`config.mk`:
```
export PLATFORM = ihp-sg13g2
export DESIGN_NAME = pwm_carrier_modulator
export DESIGN_NICKNAME = d
export VERILOG_FILES = /design/src/rtl/pwm_pkg.sv /design/src/rtl/pwm_updown_counter.sv /design/src/rtl/pwm_carrier_modulator.sv
export SDC_FILE = /design/constraint.sdc
export NUM_CORES = 1
export LEC_CHECK = 0
export BUFFER_PORTS_ARGS = -buffer_cell sg13g2_buf_2
export CELL_PAD_IN_SITES_DETAIL_PLACEMENT = 1
export CELL_PAD_IN_SITES_GLOBAL_PLACEMENT = 2
export CORE_MARGIN = 35
export CORE_UTILIZATION = 38
export DETAILED_ROUTE_END_ITERATION = 16
export GPL_TIMING_DRIVEN = 0
export PLACE_DENSITY = 0.87
export SETUP_SLACK_MARGIN = 0.02
export SYNTH_ARGS = -nofsm -noshare
export SYNTH_HDL_FRONTEND = slang
export SYNTH_HIERARCHICAL = 1
export SYNTH_SLANG_ARGS = --single-unit
```
`constraint.sdc`:
```
create_clock -name clk -period 2.55 [get_ports clk]
set_input_delay 0.1275 -clock clk [delete_from_list [all_inputs] [get_ports clk]]
set_output_delay 0.1275 -clock clk [all_outputs]
set_load 0.02 [all_outputs]
```
`src/rtl/pwm_pkg.sv`:
```
// Shared PWM definitions.
// Holds the common word width (also used by the dead-time stage configuration)
// and the carrier direction encoding.
package pwm_pkg;

  localparam int PWM_WIDTH = 10;

  // Carrier direction encoding, as seen on dir_dn.
  localparam logic DIR_UP = 1'b0;
  localparam logic DIR_DN = 1'b1;

endpackage

```
`src/rtl/pwm_updown_counter.sv`:
```
// Triangular carrier generator.
// Counts 0..period_s-1 upward, turns at period_s, and counts back down to 0.
// One full triangle therefore lasts 2*period_s cycles.
// Ports:
//   clk, rst_n  - clock, asynchronous active-low reset
//   en          - enable; low parks the carrier at the valley
//   period_s    - shadowed half-period (peak value)
//   carrier     - current carrier value
//   dir_dn      - 0 = counting up, 1 = counting down
//   at_valley   - combinational: carrier==0 while counting up
//   at_peak     - combinational: carrier==period_s while counting down
module pwm_updown_counter
  import pwm_pkg::*;
#(
  parameter int WIDTH = PWM_WIDTH
) (
  input  logic             clk,
  input  logic             rst_n,
  input  logic             en,
  input  logic [WIDTH-1:0] period_s,
  output logic [WIDTH-1:0] carrier,
  output logic             dir_dn,
  output logic             at_valley,
  output logic             at_peak
);

  logic [WIDTH-1:0] carrier_reg, carrier_next;
  logic             dir_reg, dir_next;

  always_ff @(posedge clk or negedge rst_n) begin
    if (!rst_n) begin
      carrier_reg <= '0;
      dir_reg     <= DIR_UP;
    end else begin
      carrier_reg <= carrier_next;
      dir_reg     <= dir_next;
    end
  end

  always_comb begin
    carrier_next = carrier_reg;
    dir_next     = dir_reg;
    if (!en || period_s == '0) begin
      // Disabled or zero period: park at the valley.
      carrier_next = '0;
      dir_next     = DIR_UP;
    end else if (dir_reg == DIR_UP) begin
      if (carrier_reg == period_s - WIDTH'(1)) begin
        // Land on the peak value and turn around in the same step.
        carrier_next = period_s;
        dir_next     = DIR_DN;
      end else begin
        carrier_next = carrier_reg + WIDTH'(1);
      end
    end else begin
      if (carrier_reg == WIDTH'(1)) begin
        carrier_next = '0;
        dir_next     = DIR_UP;
      end else begin
        carrier_next = carrier_reg - WIDTH'(1);
      end
    end
  end

  assign carrier   = carrier_reg;
  assign dir_dn    = dir_reg;
  assign at_valley = (dir_reg == DIR_UP) && (carrier_reg == '0);
  assign at_peak   = (dir_reg == DIR_DN) && (carrier_reg == period_s);

endmodule

```
`src/rtl/pwm_carrier_modulator.sv`:
```
// Center-aligned PWM modulator for one inverter leg.
// Double-buffers period/duty, clamps duty to the period, compares it against a
// triangular carrier and registers the complementary raw gate pair plus
// valley/peak strobes. Dead time is added downstream, not here.
// Ports:
//   clk, rst_n        - clock, asynchronous active-low reset
//   en                - enable; low forces both gates off
//   period, duty      - requested half-period and on-time per half-period
//   carrier, dir_dn   - carrier state
//   gi_h, gi_l        - raw high/low gates (registered, never both high)
//   zero_evt,peak_evt - one-cycle strobes aligned with the gate outputs
module pwm_carrier_modulator
  import pwm_pkg::*;
#(
  parameter int WIDTH = PWM_WIDTH
) (
  input  logic             clk,
  input  logic             rst_n,
  input  logic             en,
  input  logic [WIDTH-1:0] period,
  input  logic [WIDTH-1:0] duty,
  output logic [WIDTH-1:0] carrier,
  output logic             dir_dn,
  output logic             gi_h,
  output logic             gi_l,
  output logic             zero_evt,
  output logic             peak_evt
);

  logic [WIDTH-1:0] period_s_reg, duty_s_reg;
  logic [WIDTH-1:0] duty_c;
  logic             at_valley, at_peak, on;
  logic             gi_h_reg, gi_l_reg, zero_evt_reg, peak_evt_reg;

  pwm_updown_counter #(.WIDTH(WIDTH)) u_counter (
    .clk       (clk),
    .rst_n     (rst_n),
    .en        (en),
    .period_s  (period_s_reg),
    .carrier   (carrier),
    .dir_dn    (dir_dn),
    .at_valley (at_valley),
    .at_peak   (at_peak)
  );

  // Shadows follow the inputs while idle so the first active cycle already
  // uses fresh values; while running they only update at the valley.
  always_ff @(posedge clk or negedge rst_n) begin
    if (!rst_n) begin
      period_s_reg <= '0;
      duty_s_reg   <= '0;
    end else if (!en || at_valley) begin
      period_s_reg <= period;
      duty_s_reg   <= duty;
    end
  end

  assign duty_c = (duty_s_reg > period_s_reg) ? period_s_reg : duty_s_reg;

  // Strict compare going up, inclusive going down: gives exactly 2*duty_c
  // high cycles per triangle, symmetric about the valley.
  assign on = (dir_dn == DIR_UP) ? (carrier < duty_c) : (carrier <= duty_c);

  always_ff @(posedge clk or negedge rst_n) begin
    if (!rst_n) begin
      gi_h_reg     <= 1'b0;
      gi_l_reg     <= 1'b0;
      zero_evt_reg <= 1'b0;
      peak_evt_reg <= 1'b0;
    end else begin
      gi_h_reg     <= en & on;
      gi_l_reg     <= en & ~on;
      zero_evt_reg <= en & at_valley & (period_s_reg != '0);
      peak_evt_reg <= en & at_peak;
    end
  end

  assign gi_h     = gi_h_reg;
  assign gi_l     = gi_l_reg;
  assign zero_evt = zero_evt_reg;
  assign peak_evt = peak_evt_reg;

endmodule
```
==> After elaboration in Yosys (flattened, before gate mapping) <==
Index checks and enable logic that the tools add are counted.
{ "word_totals": {"reg_bits": 35, "inputBits": 23, "out_inout_bits": 15, "elab_cells": 42} }
{ "op_classes": {"addsub": 3, "magnitude_cmp": 3, "eq_ne": 3, "muxes": 10, "bitwise": 7, "n_reduce_logical": 8} }
{ "op_table": {"columns": ["operator", "count"], "rows": [
  ["$mux W10", 5],
  ["$eq A10 B10 Y1", 2],
  ["$logic_not A10 Y1", 2],
  ["$sub A10 B1 Y10 const B", 2],
  ["$add A10 B1 Y10 const B", 1],
  ["$eq A10 B1 Y1 const B", 1],
  ["$gt A10 B10 Y1", 1],
  ["$le A10 B10 Y1", 1],
  ["$lt A10 B10 Y1", 1],
  ["$reduce_bool A10 Y1", 1],
  ["$and A1 B1 Y1", 5],
  ["$mux W1", 5],
  ["$logic_and A1 B1 Y1", 2],
  ["$logic_or A1 B1 Y1", 2],
  ["$not A1 Y1", 2],
  ["$logic_not A1 Y1", 1]
]} }

==> Logic depth before layout (Yosys ltp) <==
Gate-level depths: netlist of the first run.
{ "depth": {"ltp_word": 6, "ltp_mapped": 12} }

==> By module <==
The synthesis of the first run kept the hierarchy.
{ "modules_own_cells": {"columns": ["module", "n_inst", "cells_each", "area_per_inst_um2"], "rows": [
  ["pwm_carrier_modulator", 1, 240, 3449.1],
  ["pwm_updown_counter", 1, 116, 1669.2]
]} }

==> Least setup slack after synthesis of the first run <==
Ideal clock, no wire load.
{ "synth_timing": {"path_kind": "flip-flop to flip-flop", "from": "reg period_s_reg[3]", "to": "reg gi_l_reg (netlist: gi_l)", "arrival_ns": 1.786, "required_time_ns": 2.432, "setup_slack_ns": 0.647, "stages_incl_launch_ff": 11, "path_cell_list": "dfrbpq_1 inv_1 a221oi_1 and4_1 a21oi_1 a21oi_2 mux2_1 a221oi_1 o21ai_1 o21ai_1 and3_1"} }
{ "synth_between": {"elab_chain_len": 6} }
{ "synth_lines": {"columns": ["element", "line_no", "rtl"], "rows": [
  ["start, declared", "pwm_carrier_modulator.sv:30", "logic [WIDTH-1:0] period_s_reg, duty_s_reg;"],
  ["start signal, assigned", "pwm_carrier_modulator.sv:53", "period_s_reg <= period;"],
  ["$gt A10 B10 Y1", "pwm_carrier_modulator.sv:58", "assign duty_c = (duty_s_reg > period_s_reg) ? period_s_reg : duty_s_reg;"],
  ["$mux W10 *", "pwm_carrier_modulator.sv:58", null],
  ["$lt A10 B10 Y1 / $le A10 B10 Y1 (equally long branches)", "pwm_carrier_modulator.sv:62", "assign on = (dir_dn == DIR_UP) ? (carrier < duty_c) : (carrier <= duty_c);"],
  ["$mux W1 *", "pwm_carrier_modulator.sv:62", null],
  ["$not A1 Y1 *", "pwm_carrier_modulator.sv:72", "gi_l_reg <= en & ~on;"],
  ["$and A1 B1 Y1 *", "pwm_carrier_modulator.sv:72", null],
  ["end signal, assigned", "pwm_carrier_modulator.sv:72", null],
  ["end, declared", "pwm_carrier_modulator.sv:33", "logic gi_h_reg, gi_l_reg, zero_evt_reg, peak_evt_reg;"]
]} }
Mark *: on every way between the ends. The rest lies on a longest branch, timed or not.
A chain may end at the register's enable or synchronous reset.

==> Worst setup path in the final report of the first run <==
Ends and elaborated chain as after synthesis.

==> results.yml, run 1 <==
clocking:
  cts-buffers-inserted: 9
  path_clk_slew_ps: 40
  cts-htree-levels: 3
  clockBufferDepth: 2
  clockRootBuffer: "buf_4"
  clk_latency_ps: 220
  hold_buffers: 0
  cts_tree: "built"
  clock-sinks: 35
cells_and_area:
  design_area_um2: 5870
  area_delta_synth_final_pct: 14.7
  drive_gt1_share_pct: 14.0
  fin_nets: 462
  insertedDiodeCount: 0
die:
  die_h_um: 186
  core_region_area_um2: 12700
  ios: 38
  die_x_um: 186
  taps: 0
  start_util_pct: 40.4
  dieArea_um2: 34600
  num_rows: 29
worst_setup_path:
  crit_path_end_kind: "flip-flop"
  crit_fanout: 8
  critPathKind: "reg -> reg"
  worstSetupStartpointType: "flip-flop"
  required_ps: 2660
  cp.arrival_ps: 2510
yosys:
  syn_area_per_cell_um2: 14.4
  synth_nets: 379
  synthCells: 356
  yosysWarnings: 4
  ys_top_cells_by_area: "dfrbpq_1 33%, mux2_1 7.8%, o21ai_1 5.5%"
  synth_common_cells: "35 x dfrbpq_1, 35 x nand2_1, 35 x nor2_1, 31 x o21ai_1, 23 x nor2b_1"
  synth_cell_type_count: 31
  synth_seq_cells: 35
  synth-seq-area-share_pct: 33.5
  synth_top_area_share_pct: 33.5
  netlist_area_um2: 5120
  synth-main-ff-cell: "dfrbpq_1"
  synth_largest_area_cell: "dfrbpq_1"
sta:
  slew_headroom_pct: 87.3
  setup_violations: 0
  drv_slew: 0
  worstMarginPinSlew_ps: 318
  fin_skew_ps: 3.22
  period_needed_ps: 2400
  rsz0062_at_grt: "yes"
  fin_crit_sh_pct: 94.1
  drv_fanout: 0
  max_freq_ghz: 0.417
  hold_viol: 0
global_routing:
  grt_pass1_vias: 3038
  gr-total-overflow: 0
  grt_max_degree: 9
  grt_antenna_before_repair: 0
  grt_pass1_wl_um: 20500
  grtUsageTotal_pct: 5.29
min_path:
  hold_class: "in -> reg"
power_and_ir_drop:
  p_clk_share_pct: 18.1
  intPower_w: 0.00111
  p_per_area_nw_per_um2: 258
  p_comb_share_pct: 27.2
  seq_power_share_pct: 54.7
  swShare_pct: 26.4
  total_power_w: 0.00151
  peakVddDrop_mv: 2.69
  p_leak_nw: 407
  p_sw_w: 0.000400
flow_run:
  drv_cap: 0
drt:
  via_per_inst: 6.36
  routedWlPerCell_um: 30.3
  drtPass1Iterations: 5
  drt_iter0_drc: 121
  drc_errors: 0
  drtAntennaViolNets: 0
  drt-total-wl_um: 13400
  wl_metal2_um: 6910
  wl_metal3_um: 6000
  routed-via-count: 2811
  dr_wl_metal4_um: 398
placed_design:
  placed_area_um2: 5660
  gp_congestion: 0.488
  port-buffer-count: 37
  post-dp-hpwl_um: 10700
run_status:
  status: "complete, no violations"
through the flow:
stage	TNS, ps	std cells	worst slack (ps)	hold slack, ps	utilization, %
after global placement	0	393	143	290	43.0
after floorplan	0	356	647	207	-
after detailed placement	-49.8	422	-40.9	293	44.7
final	0	442	150	58.8	46.3
after CTS	0	437	31.6	42.9	46.0
after global routing	0	442	8.85	30.7	46.3
logic make-up after synthesis:
kind of cell	count (synthesis)	synth area share (%)
AO/OA/AOI/OAI	63	12.8
XOR/XNOR	34	9.64
buffers and inverters	23	3.54
flip-flops	35	33.5
multiplexers	23	8.54
AND/OR/NAND/NOR	178	32.0
layout make-up:
class	instances	area (um^2)
Sequential cell	35	1710
Fill cell	935	6810
Inverter	14	76.2
Clock buffer	9	131
Buffer	9	105
Multi-Input combinational cell	298	3220
Clock inverter	5	27.2
Timing Repair Buffer	72	595
what timing repair did:
| item | in CTS | in global routing |
|---|---|---|
| hold endpoints to repair | 0 | 0 |
| setup endpoints to repair | 2 | 3 |
| gates resized for setup | 0 | 2 |
| pin swaps | 1 | 2 |
| setup buffers | 1 | 5 |
layer usage:
layer | share of wire, % | global-route usage [%]
Metal5 | 0.45 | 0
Metal4 | 3.0 | 0
Metal3 | 45 | 8.64
Metal2 | 52 | 12.9
layout by cell type, fill, tap and decap left out, drive strengths merged:
cell and count:
nand3 9, or3 4, or2 4, o21ai 31, xor2 15, a22oi 3, a21o 5, dfrbpq 35
and3 6, nor2 35, and4 2, a221oi 9, nor3 7, xnor2 19, nand2b 22, nor4 13
nor2b 23, and2 9, inv 19, buf 90, a21oi 15, mux2 22, nand4 6, or4 3
nand2 35, mux4 1
power groups by stage:
stage	combinational (W)	sequential, W	clock, W
6_report	0.000412	0.000828	0.000274
5_1_grt	0.000449	0.000832	0.000312
4_1_cts	0.000403	0.000829	0.000283
3_5_place_dp	0.000398	0.000837	0
3_3_place_gp	0.000348	0.000856	0
2_1_floorplan	0.000270	0.000840	0
critical path, cell delays in order, from the launching register on:
cell,delay [ps]
dfrbpq_1,260
buf_2,180
inv_1,100
a221oi_1,240
buf_1,130
and4_1,240
a21oi_1,150
a21oi_2,150
mux2_1,180
a221oi_1,270
o21ai_1,90
o21ai_1,140
and3_1,140
worst paths after layout:
path	slack, ps	startpoint	cells after the start	end
worst max-delay path	150	period_s_reg[3]	12	gi_l
max in group asynchronous	1880	rst_n	3	u_counter/carrier[5]
worst max register to register	150	period_s_reg[3]	12	gi_l
worst min register to register	350	u_counter/carrier[6]	2	u_counter/carrier[6]
min in group asynchronous	360	rst_n	2	period_s_reg[3]
worst min-delay path	60	duty[3]	3	duty_s_reg[3]
(Power assumes the default switching activity.)
==> inputs of run 2 (changes only) <==
BUFFER_PORTS_ARGS = -buffer_cell sg13g2_buf_4   (was -buffer_cell sg13g2_buf_2)
==> results.yml, run 2 (synthesis results as in run 1) <==
cells_and_area:
  design_area_um2: 6140
  final_cell_mix: "47 x buf_4, 38 x buf_1, 35 x nor2_1, 35 x nand2_1, 35 x dfrbpq_1"
  insertedDiodeCount: 0
  finish.utilization_pct: 48.4
  area_delta_synth_final_pct: 19.9
  drive_gt1_share_pct: 14.7
  final_common_cell: "buf_4"
  fin_nets: 469
clocking:
  clockBufferDepth: 2
  clock-sinks: 35
  clk_latency_ps: 240
  path_clk_slew_ps: 40
  cts_tree: "built"
  clockRootBuffer: "buf_4"
  hold_buffers: 0
  cts-buffers-inserted: 9
  cts-htree-levels: 3
die:
  core_region_area_um2: 12700
  ios: 38
  die_h_um: 186
  dieArea_um2: 34600
  num_rows: 29
  die_x_um: 186
  start_util_pct: 40.4
  taps: 0
drt:
  drc_errors: 0
  drtPass1Iterations: 4
  via_per_inst: 6.30
  drt-total-wl_um: 13500
  routed-via-count: 2827
  routedWlPerCell_um: 30.0
  drtAntennaViolNets: 0
  drt_iter0_drc: 124
worst_setup_path:
  reg2reg_depth: 11
  worstSetupStartpointType: "flip-flop"
  r2r-start: "period_s_reg[8]"
  critPathKind: "reg -> reg"
  cp.arrival_ps: 2580
  crit_path_end_kind: "flip-flop"
  r2r_end: "gi_l"
  critPathCapture: "gi_l"
  required_ps: 2670
  r2r_slack_ps: 90
  critPathLaunch: "period_s_reg[8]"
  crit_fanout: 8
flow_run:
  drv_cap: 0
global_routing:
  grt_pass1_vias: 2984
  grt_antenna_before_repair: 0
  grtUsagemetal4_pct: 0.192
  gr-total-overflow: 0
  grt_use_metal2_pct: 13.1
  gr-usage-metal3_pct: 8.69
  grtUsageTotal_pct: 5.37
  top_usage_layer: "Metal2"
  grt_pass1_wl_um: 20700
  grt_max_degree: 9
sta:
  fin_ws_ps: 85.0
  holdWs_ps: 51.4
  period_needed_ps: 2460
  setup_violations: 0
  hold_viol: 0
  drv_slew: 0
  worstMarginPinSlew_ps: 366
  fin_crit_sh_pct: 96.7
  slew_headroom_pct: 85.4
  rsz0062_at_grt: "yes"
  drv_fanout: 0
  fin_skew_ps: 4.98
  max_freq_ghz: 0.406
placed_design:
  post-place-ws_ps: -1.92
  post-dp-hpwl_um: 10900
  placed_area_um2: 5870
  port-buffer-count: 37
  gp_congestion: 0.489
power_and_ir_drop:
  p_per_area_nw_per_um2: 251
  total_power_w: 0.00154
  peakVddDrop_mv: 1.69
  p_leak_nw: 397
min_path:
  hold_class: "in -> reg"
run_status:
  status: "complete, no violations"
-- run 2: layer usage --
| layer | up-vias | wire length (um) |
|---|---|---|
| Metal1 | 1456 | - |
| Metal5 | - | 3 |
| Metal2 | 1329 | 7180 |
| Metal3 | 40 | 6070 |
| Metal4 | 2 | 231 |
-- run 2: final cells by class --
class                   instances  area, um^2
fillers                       921        6540
multi-input cells             298        3220
flip-flops and latches         35        1710
repair buffers                 79         860
clock buffers                   9         131
plain buffers                   9         105
inverters                      14        76.2
clock inverters                 5        27.2
-- run 2: per-stage QoR --
stage	std cells	setup TNS, ps
3_3_place_gp	393	0
6_report	449	0
3_5_place_dp	422	-1.92
4_1_cts	438	0
5_1_grt	449	-12.6
2_1_floorplan	356	0
-- run 2: worst max-delay path, cell delays in order, from the launching register on --
cell	delay [ps]
dfrbpq_1	220
buf_1	200
xor2_1	120
nor4_2	310
and4_1	310
a21oi_1	150
a21oi_2	180
mux2_1	190
a221oi_1	290
o21ai_1	100
o21ai_1	150
and3_1	150
-- run 2: power breakdown --
group / switching (W) / internal, W
logic: 0.000224 / 0.000206
clock network: 0.000145 / 0.000135
registers: 0.0000396 / 0.000788
-- run 2: worst min-delay path by stage --
stage | from | end | slack, ps | depth (start not counted)
after detailed placement | duty[2] | duty_s_reg[2] | 290 | 3
after global placement | duty[3] | duty_s_reg[3] | 290 | 3
after floorplan | en | gi_h | 210 | 2
after CTS | duty[2] | duty_s_reg[2] | 40 | 3
final | duty[1] | duty_s_reg[1] | 50 | 3
after global routing | period[9] | period_s_reg[9] | 30 | 3
-- run 2: repair_timing --
item	4_1_cts	5_1_grt
gates cloned	0	0
gates resized for setup	0	2
pin swaps	1	4
setup buffers	2	11
setup endpoints to repair	2	5
==> inputs of run 3 (changes only) <==
CORE_ASPECT_RATIO = 1.1   (was not set)
==> results.yml, run 3 (synthesis results as in run 1) <==
drt:
  via_per_inst: 6.30
  dr_wl_metal4_um: 280
  routed-via-count: 2814
  drt-total-wl_um: 13500
  drtPass1Iterations: 4
  wl_metal2_um: 7390
  routedWlPerCell_um: 30.3
  wl_metal3_um: 5850
  drt_iter0_drc: 116
  drtAntennaViolNets: 0
  drc_errors: 0
min_path:
  hold_class: "in -> reg"
  hold_path_depth: 3
  min_from: "period[9]"
  hold_path_end: "period_s_reg[9]"
run_status:
  status: "complete, no violations"
clocking:
  cts-htree-levels: 3
  cts-buffers-inserted: 9
  path_clk_slew_ps: 40
  clock-sinks: 35
  cts_tree: "built"
  clk_latency_ps: 230
  hold_buffers: 0
  clockRootBuffer: "buf_4"
  clockBufferDepth: 2
cells_and_area:
  fillers: 934
  final_cell_mix: "46 x buf_4, 38 x buf_1, 35 x nor2_1, 35 x nand2_1, 35 x dfrbpq_1"
  drive_gt1_share_pct: 14.3
  final_common_cell: "buf_4"
  insertedDiodeCount: 0
  area_delta_synth_final_pct: 19.4
  fin_nets: 467
  design_area_um2: 6110
sta:
  drv_fanout: 0
  setup_violations: 0
  worstMarginPinSlew_ps: 347
  fin_crit_sh_pct: 93.2
  drv_slew: 0
  max_freq_ghz: 0.421
  period_needed_ps: 2380
  tns_ps: 0
  holdWs_ps: 58.6
  rsz0062_at_grt: "no"
  hold_viol: 0
  fin_skew_ps: 9.27
  slew_headroom_pct: 86.2
worst_setup_path:
  critPathKind: "reg -> reg"
  crit_fanout: 8
  crit_path_end_kind: "flip-flop"
  r2r-start: "period_s_reg[5]"
  r2r_slack_ps: 170
  cp_top_family: "compound AO/OA/AOI/OAI gates"
  slowest_stage: "a221oi_1"
  worstSetupStartpointType: "flip-flop"
  r2r_end: "gi_l"
  cp.arrival_ps: 2480
  reg2reg_depth: 12
  critPathMaxStageDelay_ps: 270
  required_ps: 2660
  path_buf_inv: 2
  path_cells: "buf_2 -> xor2_1 -> nor4_2 -> buf_2 -> and4_1 -> a21oi_1 -> a21oi_2 -> mux2_1 -> a221oi_1 -> o21ai_1 -> o21ai_1 -> and3_1"
power_and_ir_drop:
  p_per_area_nw_per_um2: 252
  p_leak_nw: 415
  peakVddDrop_mv: 3.65
placed_design:
  placed_area_um2: 5870
  gp_congestion: 0.487
  port-buffer-count: 37
  post-dp-hpwl_um: 11000
die:
  start_util_pct: 39.6
  dieArea_um2: 34600
  num_rows: 31
  die_x_um: 181
  die_h_um: 192
  ios: 38
  core_region_area_um2: 12900
  taps: 0
global_routing:
  grtUsageTotal_pct: 5.25
  grt_antenna_before_repair: 0
  grt_pass1_wl_um: 20700
  grt_pass1_vias: 2930
  gr-total-overflow: 0
  grt_max_degree: 9
flow_run:
  drv_cap: 0
[run 3: power breakdown]
group	switching [W]	total (W)	internal, W
combinational	0.000225	0.000428	0.000203
sequential	0.0000400	0.000828	0.000788
clock	0.000146	0.000282	0.000135
[run 3: what timing repair did]
action,in CTS,in global routing
setup buffers,3,8
gates resized for setup,1,1
pin swaps,1,3
endpoints found under the setup margin,2,2
[run 3: metrics by stage]
step           util (%)  setup WS, ps  cells  power (W)
2_1_floorplan         -           647    356    0.00111
3_3_place_gp       43.7          89.4    393    0.00122
3_5_place_dp       45.3          -106    422    0.00125
4_1_cts            46.7          72.9    439    0.00154
5_1_grt            47.3          31.4    447    0.00162
6_report           47.3           172    447    0.00154
[run 3: layer usage]
metal	GRT usage [%]	vias to the layer above	part of all wire [%]
Metal2	13.4	1303	55
Metal3	8.21	46	43
Metal1	-	1461	-
Metal4	0	4	2.1
Metal5	0	-	0.22
[run 3: cell type report]
class                           instances  area [um^2]  area share (%)
Buffer                                  9          105            1.72
Clock buffer                            9          131            2.14
Clock inverter                          5         27.2           0.445
Inverter                               14         76.2            1.25
Multi-Input combinational cell        298         3220            52.7
Sequential cell                        35         1710            28.0
Timing Repair Buffer                   77          836            13.7
[run 3: worst max path at each step]
stage / endpoint / cells after the start / start
after floorplan: gi_l / 10 / period_s_reg[3]
after global placement: gi_l / 10 / period_s_reg[3]
after detailed placement: gi_l / 13 / period_s_reg[5]
after CTS: gi_l / 13 / period_s_reg[3]
after global routing: gi_h / 13 / period_s_reg[4]
final: gi_l / 12 / period_s_reg[5]
[run 3: worst reg2reg max path: cells and delay by family (launching register included)]
family          cells  stage delay [ps]
compound gates      5              840
simple gates        3              540
buf+inv             2              340
flops               1              230
mux                 1              190
xor+xnor            1              120
